`config.mk`:
```
export PLATFORM = asap7
export DESIGN_NAME = fetch_unit
export DESIGN_NICKNAME = d
export VERILOG_FILES = /design/src/rtl/cpu_pkg.sv /design/src/rtl/fetch_watchdog.sv /design/src/rtl/fetch_unit.sv
export SDC_FILE = /design/constraint.sdc
export NUM_CORES = 1
export LEC_CHECK = 0
export BUFFER_PORTS_ARGS = -buffer_cell BUFx2_ASAP7_75t_R
export CORE_MARGIN = 1
export CORE_UTILIZATION = 35
export CORNER = BC
export DETAILED_ROUTE_END_ITERATION = 8
export PLACE_DENSITY = 0.61
export SETUP_SLACK_MARGIN = 30.0
export SLEW_MARGIN = 30
export SYNTH_ARGS = -nofsm -noshare
export SYNTH_HDL_FRONTEND = slang
export SYNTH_HIERARCHICAL = 1
export SYNTH_MINIMUM_KEEP_SIZE = 0
export SYNTH_SLANG_ARGS = --single-unit
```
`constraint.sdc`:
```
# times in ps, capacitances in fF
create_clock -name clk -period 335 [get_ports clk]
set_input_delay 50.25 -clock clk [delete_from_list [all_inputs] [get_ports clk]]
set_output_delay 50.25 -clock clk [all_outputs]
set_load 1 [all_outputs]
```
`src/rtl/cpu_pkg.sv`:
```
// Shared front-end constants and types: fetch FSM encoding, watchdog default,
// and the captured-instruction payload.
package cpu_pkg;

  localparam int unsigned XLEN            = 32;
  localparam int unsigned TIMEOUT_DEFAULT = 255;

  typedef enum logic [1:0] {
    ST_IDLE = 2'd0,
    ST_REQ  = 2'd1,
    ST_HOLD = 2'd2
  } fetch_state_e;

  typedef struct packed {
    logic [XLEN-1:0] pc;
    logic [XLEN-1:0] word;
  } fetch_ins_t;

endpackage

```
`src/rtl/fetch_watchdog.sv`:
```
// Counts unacknowledged request cycles and raises a sticky error once the
// count reaches TIMEOUT. The counter is zero whenever no request is waiting.
module fetch_watchdog
  import cpu_pkg::*;
#(
  parameter int unsigned TIMEOUT = TIMEOUT_DEFAULT
) (
  input  logic clk,
  input  logic rstd,
  input  logic req_active_i,
  input  logic ack_i,
  input  logic flush_i,
  output logic fetch_err_o
);

  localparam int unsigned CNT_W = (TIMEOUT < 1) ? 1 : $clog2(TIMEOUT + 1);
  localparam logic [CNT_W-1:0] LIMIT = CNT_W'(TIMEOUT);

  logic [CNT_W-1:0] cnt_q, cnt_d;
  logic             err_q, err_d;
  logic             waiting;

  // Leaving REQ, an ack or a flush all zero the count, so REQ is always entered at 0.
  assign waiting = req_active_i & ~ack_i & ~flush_i;

  always_comb begin
    cnt_d = '0;
    err_d = err_q;
    if (waiting) begin
      cnt_d = (cnt_q == LIMIT) ? cnt_q : cnt_q + CNT_W'(1);
      if (cnt_d == LIMIT) begin
        err_d = 1'b1;
      end
    end
  end

  always_ff @(posedge clk or negedge rstd) begin
    if (!rstd) begin
      cnt_q <= '0;
      err_q <= 1'b0;
    end else begin
      cnt_q <= cnt_d;
      err_q <= err_d;
    end
  end

  assign fetch_err_o = err_q;

endmodule

```
`src/rtl/fetch_unit.sv`:
```
// Single-outstanding instruction fetch: request at pc, hold the returned word
// until decode accepts it, then request again with the updated pc.
module fetch_unit
  import cpu_pkg::*;
#(
  parameter int unsigned TIMEOUT = TIMEOUT_DEFAULT
) (
  input  logic        clk,
  input  logic        rstd,
  input  logic [31:0] pc,
  output logic        pc_en,
  output logic        imem_req,
  output logic [31:0] imem_addr,
  input  logic        imem_ack,
  input  logic [31:0] imem_rdata,
  output logic [31:0] ins,
  output logic [31:0] ins_pc,
  output logic        ins_valid,
  input  logic        ins_ready,
  input  logic        flush,
  output logic        fetch_err
);

  fetch_state_e state_q, state_d;
  fetch_ins_t   ins_q, ins_d;
  logic         in_req;
  logic         in_hold;

  assign in_req  = (state_q == ST_REQ);
  assign in_hold = (state_q == ST_HOLD);

  // Next-state and capture; flush always wins over a coincident ack.
  always_comb begin
    state_d = state_q;
    ins_d   = ins_q;
    case (state_q)
      ST_IDLE: state_d = ST_REQ;
      ST_REQ: begin
        if (!flush && imem_ack) begin
          state_d = ST_HOLD;
          ins_d   = '{pc: pc, word: imem_rdata};
        end
      end
      ST_HOLD: begin
        if (flush || ins_ready) begin
          state_d = ST_REQ;
        end
      end
      default: state_d = ST_IDLE;
    endcase
  end

  always_ff @(posedge clk or negedge rstd) begin
    if (!rstd) begin
      state_q <= ST_IDLE;
      ins_q   <= '0;
    end else begin
      state_q <= state_d;
      ins_q   <= ins_d;
    end
  end

  assign imem_req  = in_req;
  assign imem_addr = in_req ? pc : '0;
  assign ins_valid = in_hold;
  assign pc_en     = in_hold & ins_ready & ~flush;
  assign ins       = ins_q.word;
  assign ins_pc    = ins_q.pc;

  fetch_watchdog #(
    .TIMEOUT(TIMEOUT)
  ) u_watchdog (
    .clk         (clk),
    .rstd        (rstd),
    .req_active_i(in_req),
    .ack_i       (imem_ack),
    .flush_i     (flush),
    .fetch_err_o (fetch_err)
  );

endmodule

```
* After elaboration in Yosys (flattened, before gate mapping)
Index checks and enable logic that the tools add are counted.
Word-level totals: bits in writable memories 0, bits in registers 75, memories kept 0, output and inout port bits 100, bits in latches 0, word-level logic and storage cells 31, ROM bits 0
Cells by class: add/subtract/negate cells 1, div/mod/pow operators 0, shift-type cells 0, bitwise operators 6, equal/unequal tests 6, reduce and logical (&&, ||, !) cells 7, mux-type cells 6, multiply operators 0, order comparisons 0
Operators with widths (number):
- $mux W32 | 1
- $eq A8 B8 Y1 const B | 2
- $mux W8 | 2
- $add A8 B1 Y8 const B | 1
- $pmux W2 S3 | 1
- $reduce_and A2 Y1 | 3
- $and A1 B1 Y1 | 4
- $mux W2 | 2
- $ne A2 B1 Y1 const B | 2
- $eq A2 B1 Y1 const B | 1
- $eq A2 B2 Y1 const B | 1
- $logic_not A2 Y1 | 1
- $not A1 Y1 | 2
- $logic_and A1 B1 Y1 | 1
- $logic_not A1 Y1 | 1
- $logic_or A1 B1 Y1 | 1

* Longest topological paths before layout
Gate-level depths: netlist of run 1.
word-level depth 4, depth in mapped cells 7, depth with buffers taken out 5

* By module
The synthesis of run 1 kept the hierarchy.
Modules (own cells, without submodules):
- fetch_unit | cells an instance 348, instances 1, area each 50.184 um^2
- fetch_watchdog | cells an instance 52, instances 1, area each 7.480 um^2

* Worst setup path before layout of run 1
No wires, ideal clock.
path kind reg-to-reg, start point register state_q[0], end point register u_watchdog.err_q, in the netlist u_watchdog/fetch_err_o, arrival 209.4 ps, data required time 320.3 ps, setup time 14.7 ps, clock period less this slack 224.2 ps, buffers on the path 2, stages on the path, launching flop included 8, setup slack 110.8 ps, cell sequence DFFASRHQNx1 INVx2 BUFx2 BUFx2 AND2x2 AND3x1 AND3x2 AO31x2
Between the ends: word-level cells in the longest chain between the ends 4
Ends and longest elaborated chain:
- start, declared | RTL line fetch_unit.sv:24 | fetch_state_e state_q, state_d;
- start signal, assigned | RTL line fetch_unit.sv:58 | state_q <= state_d;
- $eq A2 B1 Y1 | RTL line fetch_unit.sv:29 | assign in_req = (state_q == ST_REQ);
- net imem_req | RTL line fetch_unit.sv:12 | output logic imem_req,
- $and A1 B1 Y1 (2 in series) | RTL line fetch_watchdog.sv:24 | assign waiting = req_active_i & ~ack_i & ~flush_i;
- $reduce_and A2 Y1 (no line)
- end signal, assigned | RTL line fetch_watchdog.sv:43 | err_q <= err_d;
- end, declared | RTL line fetch_watchdog.sv:20 | logic err_q, err_d;
The timed path passes the listed nets, and every way through them passes these cells. A chain may end at the register's enable or synchronous reset.

* Worst setup path after layout of run 1
start point register state_q[0], end point output imem_addr[23]
Between the ends: word-level cells in the longest chain between the ends 2
Ends and longest elaborated chain:
- $eq A2 B1 Y1 | RTL line fetch_unit.sv:29
- $mux W32 | RTL line fetch_unit.sv:64 | assign imem_addr = in_req ? pc : '0;
- end, declared | RTL line fetch_unit.sv:13 | output logic [31:0] imem_addr,
No other way between the ends.

==> key figures, run 1 <==
Synth
  – Synthesized cell area: 57.7 sq um
  – Yosys cell types: 30
  – Post-Syn Instances: 400
  – Yosys warning count: 33
  – Area share of the largest cell type after synthesis: 49.3%
  – Avg Cell Area, Syn: 0.144 sq um
  – Synth area leader: DFFASRHQNx1
  – Top post-synthesis cells by area: DFFASRHQNx1 (49%), AND5x1 (13%), AO21x2 (10%)
  – Sequential area share after synthesis: between 40 and 50%
  – Synth Register Bits: 75

Clock tree
  – Post-CTS Setup Bufs: 0
  – CTS tree: done
  – Num CTS Buffers: 9
  – Post_cts resized: 0
  – Longest Clk Path Bufs: 2
  – Clock-pin slew on the worst setup and hold paths: 17 ps
  – Clock Sinks: 75
  – H-tree Lvls: 3
  – Clock Latency Late Sink: between 40 and 50 ps
  – Root Buffer Master: BUFx4
  – CTS Hold Bufs: 0

Route
  – Via count of the routed design: 4797
  – # DRC: 0
  – Drt pass-1 iters: 4
  – Number of routed nets with antenna violations: 0
  – Initial DRC Count: ~240
  – Final WL: 1440 um
  – Vias/cell: 6.68
  – Routed length per instance: 2.01 um

Global routing
  – Total gr overflow: 0
  – Largest net degree at the start of global routing: 42
  – First-pass GRT wire length: 2230 um
  – GRT Util Overall: 7.78%
  – Vias in the first global route: 4365

Finish
  – Most frequent cells in the layout: BUFx2 (172), INVx1 (75), DFFASRHQNx1 (75), TIEHIx1 (75), AND5x1 (65)
  – Area of the multi-input gates: around 21 sq um
  – FF/Latch Area: 28.4 sq um
  – Synth-to-layout area growth: 29.0%
  – N_diodes: 0
  – Finished Cell Area: 74.4 sq um
  – Fillers: 889
  – Most common cell after layout, fill and taps aside: BUFx2
  – Share of layout cells above drive strength 1: between 40% and 50%
  – Fin nets: 688

Critical path
  – Critical path's largest stage delay: about 57 ps
  – CP top delay family: buffers and inverters
  – Critical Path RT: 285 ps
  – Slowest stage cell, crit path: DFFASRHQNx1
  – Crit-path max FO: 30
  – CP cell instances: INVx2, BUFx3, AND3x1, BUFx2
  – Endpoint type of the worst setup path: output port
  – Crit start category: flip-flop
  – Worst path buffer plus inverter count: 3
  – Crit Path Class: reg -> out
  – Critical path arrival: 230 ps

Power and ir drop
  – Int Power: 0.695 mW
  – Switch Pwr: 0.309 mW
  – Net Sw Frac: ~30%
  – Leak pwr: between 30 and 40 nW
  – Comb power frac: a little over a third
  – Reg power frac: 39.1%
  – Pwr dens: around 13000 nW/um^2
  – Power share of the clock group: 25.0%
  – VDD IR max: 3050 uV

Place
  – Total placed instance area: 72.5 sq um
  – DPL Wire Length: 1040 um
  – GPL Wtd Cong: 0.564
  – Port bufs: 168

Status
  – Status: complete, no violations

Floorplan
  – Die H: around 15 um
  – Rows: 47
  – Area of the core: 162 sq um
  – Die X: roughly 15 um
  – Total die area: 220 sq um
  – Starting Density: 35.5%
  – I/O pins: 169

Timing
  – Setup_tns: 0 ps
  – Skew final: 2.67 ps
  – Relative slew margins: 54.2%
  – Min Clock Period, post-route: 280 ps
  – Final setup fails: 0
  – Fmax: between 3 and 4 GHz
  – Slew @ Worst Pin: 147 ps
  – Fin crit share: 83.5%
  – Slew Limit Fails: 0
  – Final hold violation count: 0
  – RSZ-0062 raised after global routing: no

Flow run
  – Max-cap viol count: 0

Min path
  – Hold Path Class: in -> reg
==> power by group through the flow <==
stage	logic, mW	clock network [mW]	registers, mW
floorplan	0.232	0	0.395
global placement	0.359	0	0.399
detailed placement	0.361	0	0.400
CTS	0.363	0.255	0.393
global route	0.379	0.265	0.396
finish	0.360	0.251	0.392
==> path summary, 6_finish.rpt <==
path	from	endpoint	slack (ps)	cells after the start
max	state_q[0]	imem_addr[23]	55	4
min	flush	state_q[1]	14	2
max reg2reg	state_q[0]	u_watchdog/fetch_err_o	114	5
min reg2reg	ins_pc[15]	ins_pc[15]	41	1
max in group asynchronous	rstd	ins_pc[6]	226	2
min in group asynchronous	rstd	ins[30]	18	1
==> sequential cells by signal, summed over array words and instances (netlist names) <==
register	flops
ins	32
u_watchdog/fetch_err_o	1
ins_pc	32
u_watchdog/cnt_q	8
state_q	2
==> area by class of cell <==
cell class                 count  area share [%]
multi-input combinational    202            28.4
inverter                      77            4.59
timing repair buffer         179            18.1
tap                           94            3.69
sequential                    75            38.2
clock buffer                  16            2.57
tie                           75            4.41
==> synth_stat cells (all sizes together) <==
cell type	n
OA21	4
AND3	37
AO31	1
NOR3	1
AND2	5
TIEHI	2
BUF	44
OA211	1
OAI22	1
OR5	1
NOR2	5
XNOR2	1
OR4	4
AOI21	2
DFFASRHQN	75
OR3	6
INV	77
AND5	65
AO21	63
NAND2	2
OAI21	3
==> routing by layer <==
layer	up-vias	GRT usage (%)	routed length (um)
M6	0	0	0
M7	-	0	0
M5	0	3.67	78
M2	2597	17.3	560
M4	90	4.23	176
M1	1770	-	-
M3	340	13.4	626
==> logic make-up (layout without fill, tap and decap cells) <==
| family | Yosys count | in the layout | synth area share, % |
|---|---|---|---|
| xor+xnor | 1 | 1 | 0.303 |
| buf+inv | 121 | 272 | 13.9 |
| simple gates | 126 | 126 | 22.8 |
| flops | 75 | 75 | 49.3 |
| other cells | 2 | 75 | 0.152 |
| compound gates | 75 | 75 | 13.6 |
==> metrics by stage <==
stage / setup slack [ps] / std cells / hold slack (ps) / utilization, % / power, mW
2_1_floorplan: 111 / 473 / 33.3 / - / 0.627
3_3_place_gp: 115 / 702 / 39.6 / 44.6 / 0.758
3_5_place_dp: 111 / 702 / 41.1 / 44.6 / 0.761
4_1_cts: 58.3 / 718 / 11.2 / 45.8 / 1.01
5_1_grt: 48.8 / 718 / 10.3 / 45.8 / 1.04
6_report: 55.2 / 718 / 13.5 / 45.8 / 1.00
No activity file was read; power rests on OpenSTA's default activity.
==> inputs of run 2 (changes only) <==
==> constraint.sdc (replaced) <==
# times in ps, capacitances in fF
create_clock -name clk -period 280 [get_ports clk]
set_input_delay 42 -clock clk [delete_from_list [all_inputs] [get_ports clk]]
set_output_delay 42 -clock clk [all_outputs]
set_load 1 [all_outputs]
==> key figures, run 2 (same netlist as run 1, synthesis figures left out) <==
Status
  – Status: complete, no violations

Critical path
  – Crit start category: flip-flop
  – Crit Path Class: reg -> out
  – Worst R2R Setup Slack: 86 ps (-28 ps)
  – Critical path arrival: 200 ps (-30 ps)
  – Endpoint type of the worst setup path: output port
  – Critical Path RT: 238 ps (-47 ps)
  – Crit-path max FO: 50 (+67%)

Timing
  – Skew final: 2.75 ps (+0.0720 ps)
  – Slew @ Worst Pin: 141 ps (-5.86 ps)
  – Relative slew margins: 56.0% (+1.8 points)
  – Fmax: 4.14 GHz
  – Final hold violation count: 0 (unchanged)
  – Slew Limit Fails: 0 (unchanged)
  – RSZ-0062 raised after global routing: no
  – Smallest hold slack: 0.717 ps (-12.8 ps)
  – Fin crit share: between 80 and 90%
  – Final setup fails: 0 (unchanged)
  – Min Clock Period, post-route: 242 ps
  – Setup_tns: 0 ps (unchanged)

Global routing
  – GRT Util Overall: 8.06% (+0.29 points)
  – Largest net degree at the start of global routing: 76 (+81%)
  – Vias in the first global route: 4506 (+3.2%)
  – First-pass GRT wire length: 2300 um (+3.2%)
  – Total gr overflow: 0 (unchanged)

Flow run
  – Max-cap viol count: 0 (unchanged)

Route
  – Vias/cell: 6.64 (-0.57%)
  – Final WL: 1460 um (+1.3%)
  – Drt pass-1 iters: 4 (unchanged)
  – Routed length per instance: 2.03 um (+1.0%)
  – Initial DRC Count: 107 (-55%)
  – # DRC: 0 (unchanged)
  – Via count of the routed design: 4783 (-0.29%)
  – Number of routed nets with antenna violations: 0 (unchanged)

Place
  – Total placed instance area: 72.6 sq um (+0.12%)
  – Port bufs: 168 (unchanged)
  – DPL Wire Length: 1040 um (-0.38%)
  – GPL Wtd Cong: 0.557 (-1.1%)

Floorplan
  – Die X: 14.8 um (unchanged)
  – Die H: 14.8 um (unchanged)
  – I/O pins: 169 (unchanged)
  – Starting Density: 35.5% (unchanged)
  – Rows: 47 (unchanged)
  – Total die area: 220 sq um (unchanged)
  – Area of the core: 162 sq um (unchanged)

Clock tree
  – CTS tree: done
  – Root Buffer Master: BUFx4
  – Longest Clk Path Bufs: 2 (unchanged)
  – Clock-pin slew on the worst setup and hold paths: 17 ps (about the same)
  – H-tree Lvls: 3 (unchanged)
  – Clock Sinks: 75 (unchanged)
  – Num CTS Buffers: 9 (unchanged)
  – Clock Latency Late Sink: 46 ps (about the same)
  – CTS Hold Bufs: 0 (unchanged)

Finish
  – N_diodes: 0 (unchanged)
  – Share of layout cells above drive strength 1: 43.5% (+0.18 points)
  – Most frequent cells in the layout: BUFx2 (170), INVx1 (75), DFFASRHQNx1 (75), TIEHIx1 (75), AND5x1 (65)
  – Fin nets: 690 (+0.29%)
  – Most common cell after layout, fill and taps aside: BUFx2
  – Finished Cell Area: 74.7 sq um (+0.41%)
  – Fillers: 859 (-3.4%)
  – Synth-to-layout area growth: 29.5%

Power and ir drop
  – Pwr dens: 16200 nW/um^2 (+20%)
  – VDD IR max: 2940 uV (-3.7%)
  – Comb power frac: 36.1% (+0.2 points)
  – Switch Pwr: 0.369 mW (+19%)
  – Net Sw Frac: 30.5% (-0.25 points)
  – Leak pwr: 33.5 nW (+0.61%)
  – Reg power frac: 38.7% (-0.4 points)
  – Power share of the clock group: 25.3% (+0.3 points)
  – Int Power: 0.840 mW (+21%)

Min path
  – Hold Path Class: in -> async
run 2: cell count changes in the layout (fill, tap and decap cells not counted), sizes merged:
cell / previous run / this run
BUF: 195 / 197
run 2: worst paths after layout:
kind	start	endpoint	depth (start not counted)
min in group clk	flush	state_q[1]	2
worst min-delay path	rstd	ins[27]	2
max in group asynchronous	rstd	ins[8]	2
worst max-delay path	state_q[0]	imem_addr[31]	4
worst max register to register	u_watchdog/cnt_q[0]	u_watchdog/fetch_err_o	4
worst min register to register	ins_pc[15]	ins_pc[15]	1
run 2: timing repair:
action / CTS / global route
setup buffers: 1 / 0
resized for setup: 2 / 0
setup endpoints to repair: 32 / 0
run 2: worst max-delay path, stage by stage (launching register included):
cell,delay (ps)
DFFASRHQNx1,50
INVx3,22
BUFx6f,27
AND3x1,24
BUFx2,14
run 2: power by group through the flow:
stage / Combinational, mW / Clock [mW] / Sequential [mW]
finish: 0.436 / 0.305 / 0.467
global route: 0.460 / 0.322 / 0.471
CTS: 0.439 / 0.311 / 0.467
detailed placement: 0.434 / 0 / 0.476
global placement: 0.433 / 0 / 0.476
floorplan: 0.277 / 0 / 0.473
run 2: final cells by class:
cell class	count	area, sq um	share of cell area (%)
tie cells	75	3.28	4.39
repair buffers	181	13.6	18.3
well taps	94	2.74	3.67
flip-flops and latches	75	28.4	38.1
multi-input cells	202	21.2	28.3
inverters	77	3.43	4.59
clock buffers	16	2.00	2.67
run 2: through the flow:
stage	setup WS, ps	total power [mW]	util (%)	instances
global route	31.3	1.25	46.0	720
floorplan	55.8	0.750	-	473
global placement	78.3	0.908	44.7	703
detailed placement	75.4	0.911	44.7	703
CTS	43.0	1.22	46.0	720
finish	38.3	1.21	46.0	720
run 2: layer usage:
layer / track usage [%] / vias to the layer above / wire, um
M7: 0 / - / 0
M3: 14.4 / 360 / 644
M2: 17.9 / 2554 / 555
M6: 0 / 0 / 0
M1: - / 1773 / -
M4: 4.16 / 96 / 187
M5: 3.49 / 0 / 74
==> inputs of run 3 (changes only) <==
==> constraint.sdc (replaced) <==
# times in ps, capacitances in fF
create_clock -name clk -period 250 [get_ports clk]
set_input_delay 37.5 -clock clk [delete_from_list [all_inputs] [get_ports clk]]
set_output_delay 37.5 -clock clk [all_outputs]
set_load 1 [all_outputs]
==> key figures, run 3 (same netlist as run 1, synthesis figures left out) <==
Floorplan
  – Die H: 14.8 um (unchanged)
  – Total die area: 220 sq um (unchanged)
  – Area of the core: 162 sq um (unchanged)
  – Starting Density: 35.5% (unchanged)
  – Rows: 47 (unchanged)
  – I/O pins: 169 (unchanged)
  – Die X: 14.8 um (unchanged)

Finish
  – N_diodes: 0 (unchanged)
  – Fin nets: 710 (+2.9%)
  – Final Util: 48.0% (+2.1 points)
  – Post-Layout Cell Count: 740 (+2.8%)
  – Share of layout cells above drive strength 1: 45.4% (+1.9 points)
  – Synth-to-layout area growth: 35.3%
  – Most common cell after layout, fill and taps aside: BUFx2
  – FF/Latch Area: 28.4 sq um (unchanged)
  – Most frequent cells in the layout: BUFx2 (137), INVx1 (75), DFFASRHQNx1 (75), TIEHIx1 (75), AND5x1 (65)
  – Area of the multi-input gates: 21.2 sq um (about the same)
  – Fillers: 878 (+2.2%)

Clock tree
  – Root Buffer Master: BUFx4
  – Clock-pin slew on the worst setup and hold paths: 19 ps (+2 ps)
  – Clock Latency Late Sink: 47 ps (about the same)
  – Num CTS Buffers: 9 (unchanged)
  – Longest Clk Path Bufs: 2 (unchanged)
  – Clock Sinks: 75 (unchanged)
  – CTS tree: done
  – H-tree Lvls: 3 (unchanged)

Global routing
  – Total gr overflow: 0 (unchanged)
  – Largest net degree at the start of global routing: 72 (-5.3%)
  – Vias in the first global route: 4602 (+2.1%)
  – GRT Util Overall: 8.44% (+0.38 points)
  – First-pass GRT wire length: 2390 um (+4.1%)

Timing
  – Final setup fails: 0 (unchanged)
  – Setup_tns: 0 ps (unchanged)
  – Slew Limit Fails: 0 (unchanged)
  – Skew final: 2.32 ps (-0.425 ps)
  – Final hold violation count: 0 (unchanged)
  – RSZ-0062 raised after global routing: yes
  – Relative slew margins: 70.6% (+15 points)
  – Final setup margin: 32.4 ps (-5.94 ps)
  – Slew @ Worst Pin: 94.2 ps (-46.6 ps)
  – Fmax: roughly 4.6 GHz
  – Fin crit share: 87.0%
  – Min Clock Period, post-route: 218 ps

Place
  – Cell Count Post-Placement: 702 (-0.14%)
  – DPL Wire Length: 1030 um (-0.68%)
  – Port bufs: 168 (unchanged)
  – GPL Wtd Cong: 0.575 (+3.2%)
  – Setup Slack @ Placement: 58.4 ps (-17.0 ps)

Route
  – Final WL: 1560 um (+7.0%)
  – Vias/cell: 6.71 (+1.0%)
  – Via count of the routed design: 4967 (+3.8%)
  – # DRC: 0 (unchanged)
  – Drt pass-1 iters: 4 (unchanged)
  – Routed length per instance: 2.11 um (+4.1%)
  – Number of routed nets with antenna violations: 0 (unchanged)
  – Initial DRC Count: 168 (+57%)

Flow run
  – Max-cap viol count: 0 (unchanged)

Critical path
  – Crit Path Class: reg -> out
  – Crit-path max FO: 5 (-90%)
  – Critical Path RT: 213 ps (-25 ps)
  – Endpoint type of the worst setup path: output port
  – Critical path arrival: 180 ps (-20 ps)
  – Crit start category: flip-flop

Min path
  – Hold Path Class: in -> async

Status
  – Status: complete, no violations

Power and ir drop
  – Pwr dens: 18100 nW/um^2 (+12%)
  – Leak pwr: 37.8 nW (+13%)
  – VDD IR max: 4340 uV (+47%)
  – Total power: 1.41 mW (+17%)
==> run 3: changes by cell type in the layout (fill, tap and decap cells not counted), sizes merged <==
| cell | delta |
|---|---|
| BUF | +18 |
| INV | +2 |
==> run 3: power breakdown <==
group	switching [mW]	internal, mW
Combinational	0.245	0.292
Clock	0.162	0.189
Sequential	0.0307	0.492
==> run 3: worst paths after layout <==
kind	endpoint	cells after the start	slack, ps	startpoint
min	ins[10]	2	7	rstd
max	imem_addr[11]	5	32	state_q[0]
max reg2reg	u_watchdog/fetch_err_o	7	49	state_q[0]
min reg2reg	ins_pc[15]	1	41	ins_pc[15]
max in group asynchronous	ins_pc[13]	3	174	rstd
min in group clk	state_q[1]	3	10	ins_ready
==> run 3: repair_timing <==
| action | CTS | global route |
|---|---|---|
| endpoints found under the setup margin | 32 | 33 |
| resized for setup | 55 | 4 |
| setup buffers | 8 | 4 |
| pin swaps | 2 | 7 |
| cloned | 7 | 1 |
| endpoints found under the hold margin | 5 | 0 |
| hold buffers | 2 | 0 |
==> run 3: layout make-up <==
| type | count | area share [%] |
|---|---|---|
| flip-flops and latches | 75 | 36.4 |
| multi-input cells | 202 | 27.1 |
| repair buffers | 201 | 21.7 |
| inverters | 77 | 4.37 |
| tie cells | 75 | 4.20 |
| well taps | 94 | 3.51 |
| clock buffers | 14 | 2.37 |
| clock inverters | 2 | 0.224 |
==> run 3: through the flow <==
step / hold slack, ps / area [sq um]
after global placement: 39.4 / 72.6
after floorplan: 20.6 / 60.9
after CTS: 7.82 / 77.5
after detailed placement: 39.9 / 72.6
after global routing: 4.89 / 78.0
final: 6.55 / 78.0
==> run 3: critical path, stage by stage (launching register included) <==
cell,delay (ps)
DFFASRHQNx1,53
INVx2,17
BUFx6f,17
BUFx6f,13
AND3x1,18
BUFx3,13
==> run 3: layer usage <==
metal	GRT usage (%)	routed length [um]	part of all wire, %	up-vias
M4	3.60	175	11	93
M3	15.6	709	45	368
M7	0	0	0	-
M1	-	-	-	1815
M6	0	0	0	0
M2	18.7	599	38	2691
M5	3.80	80	5.1	0
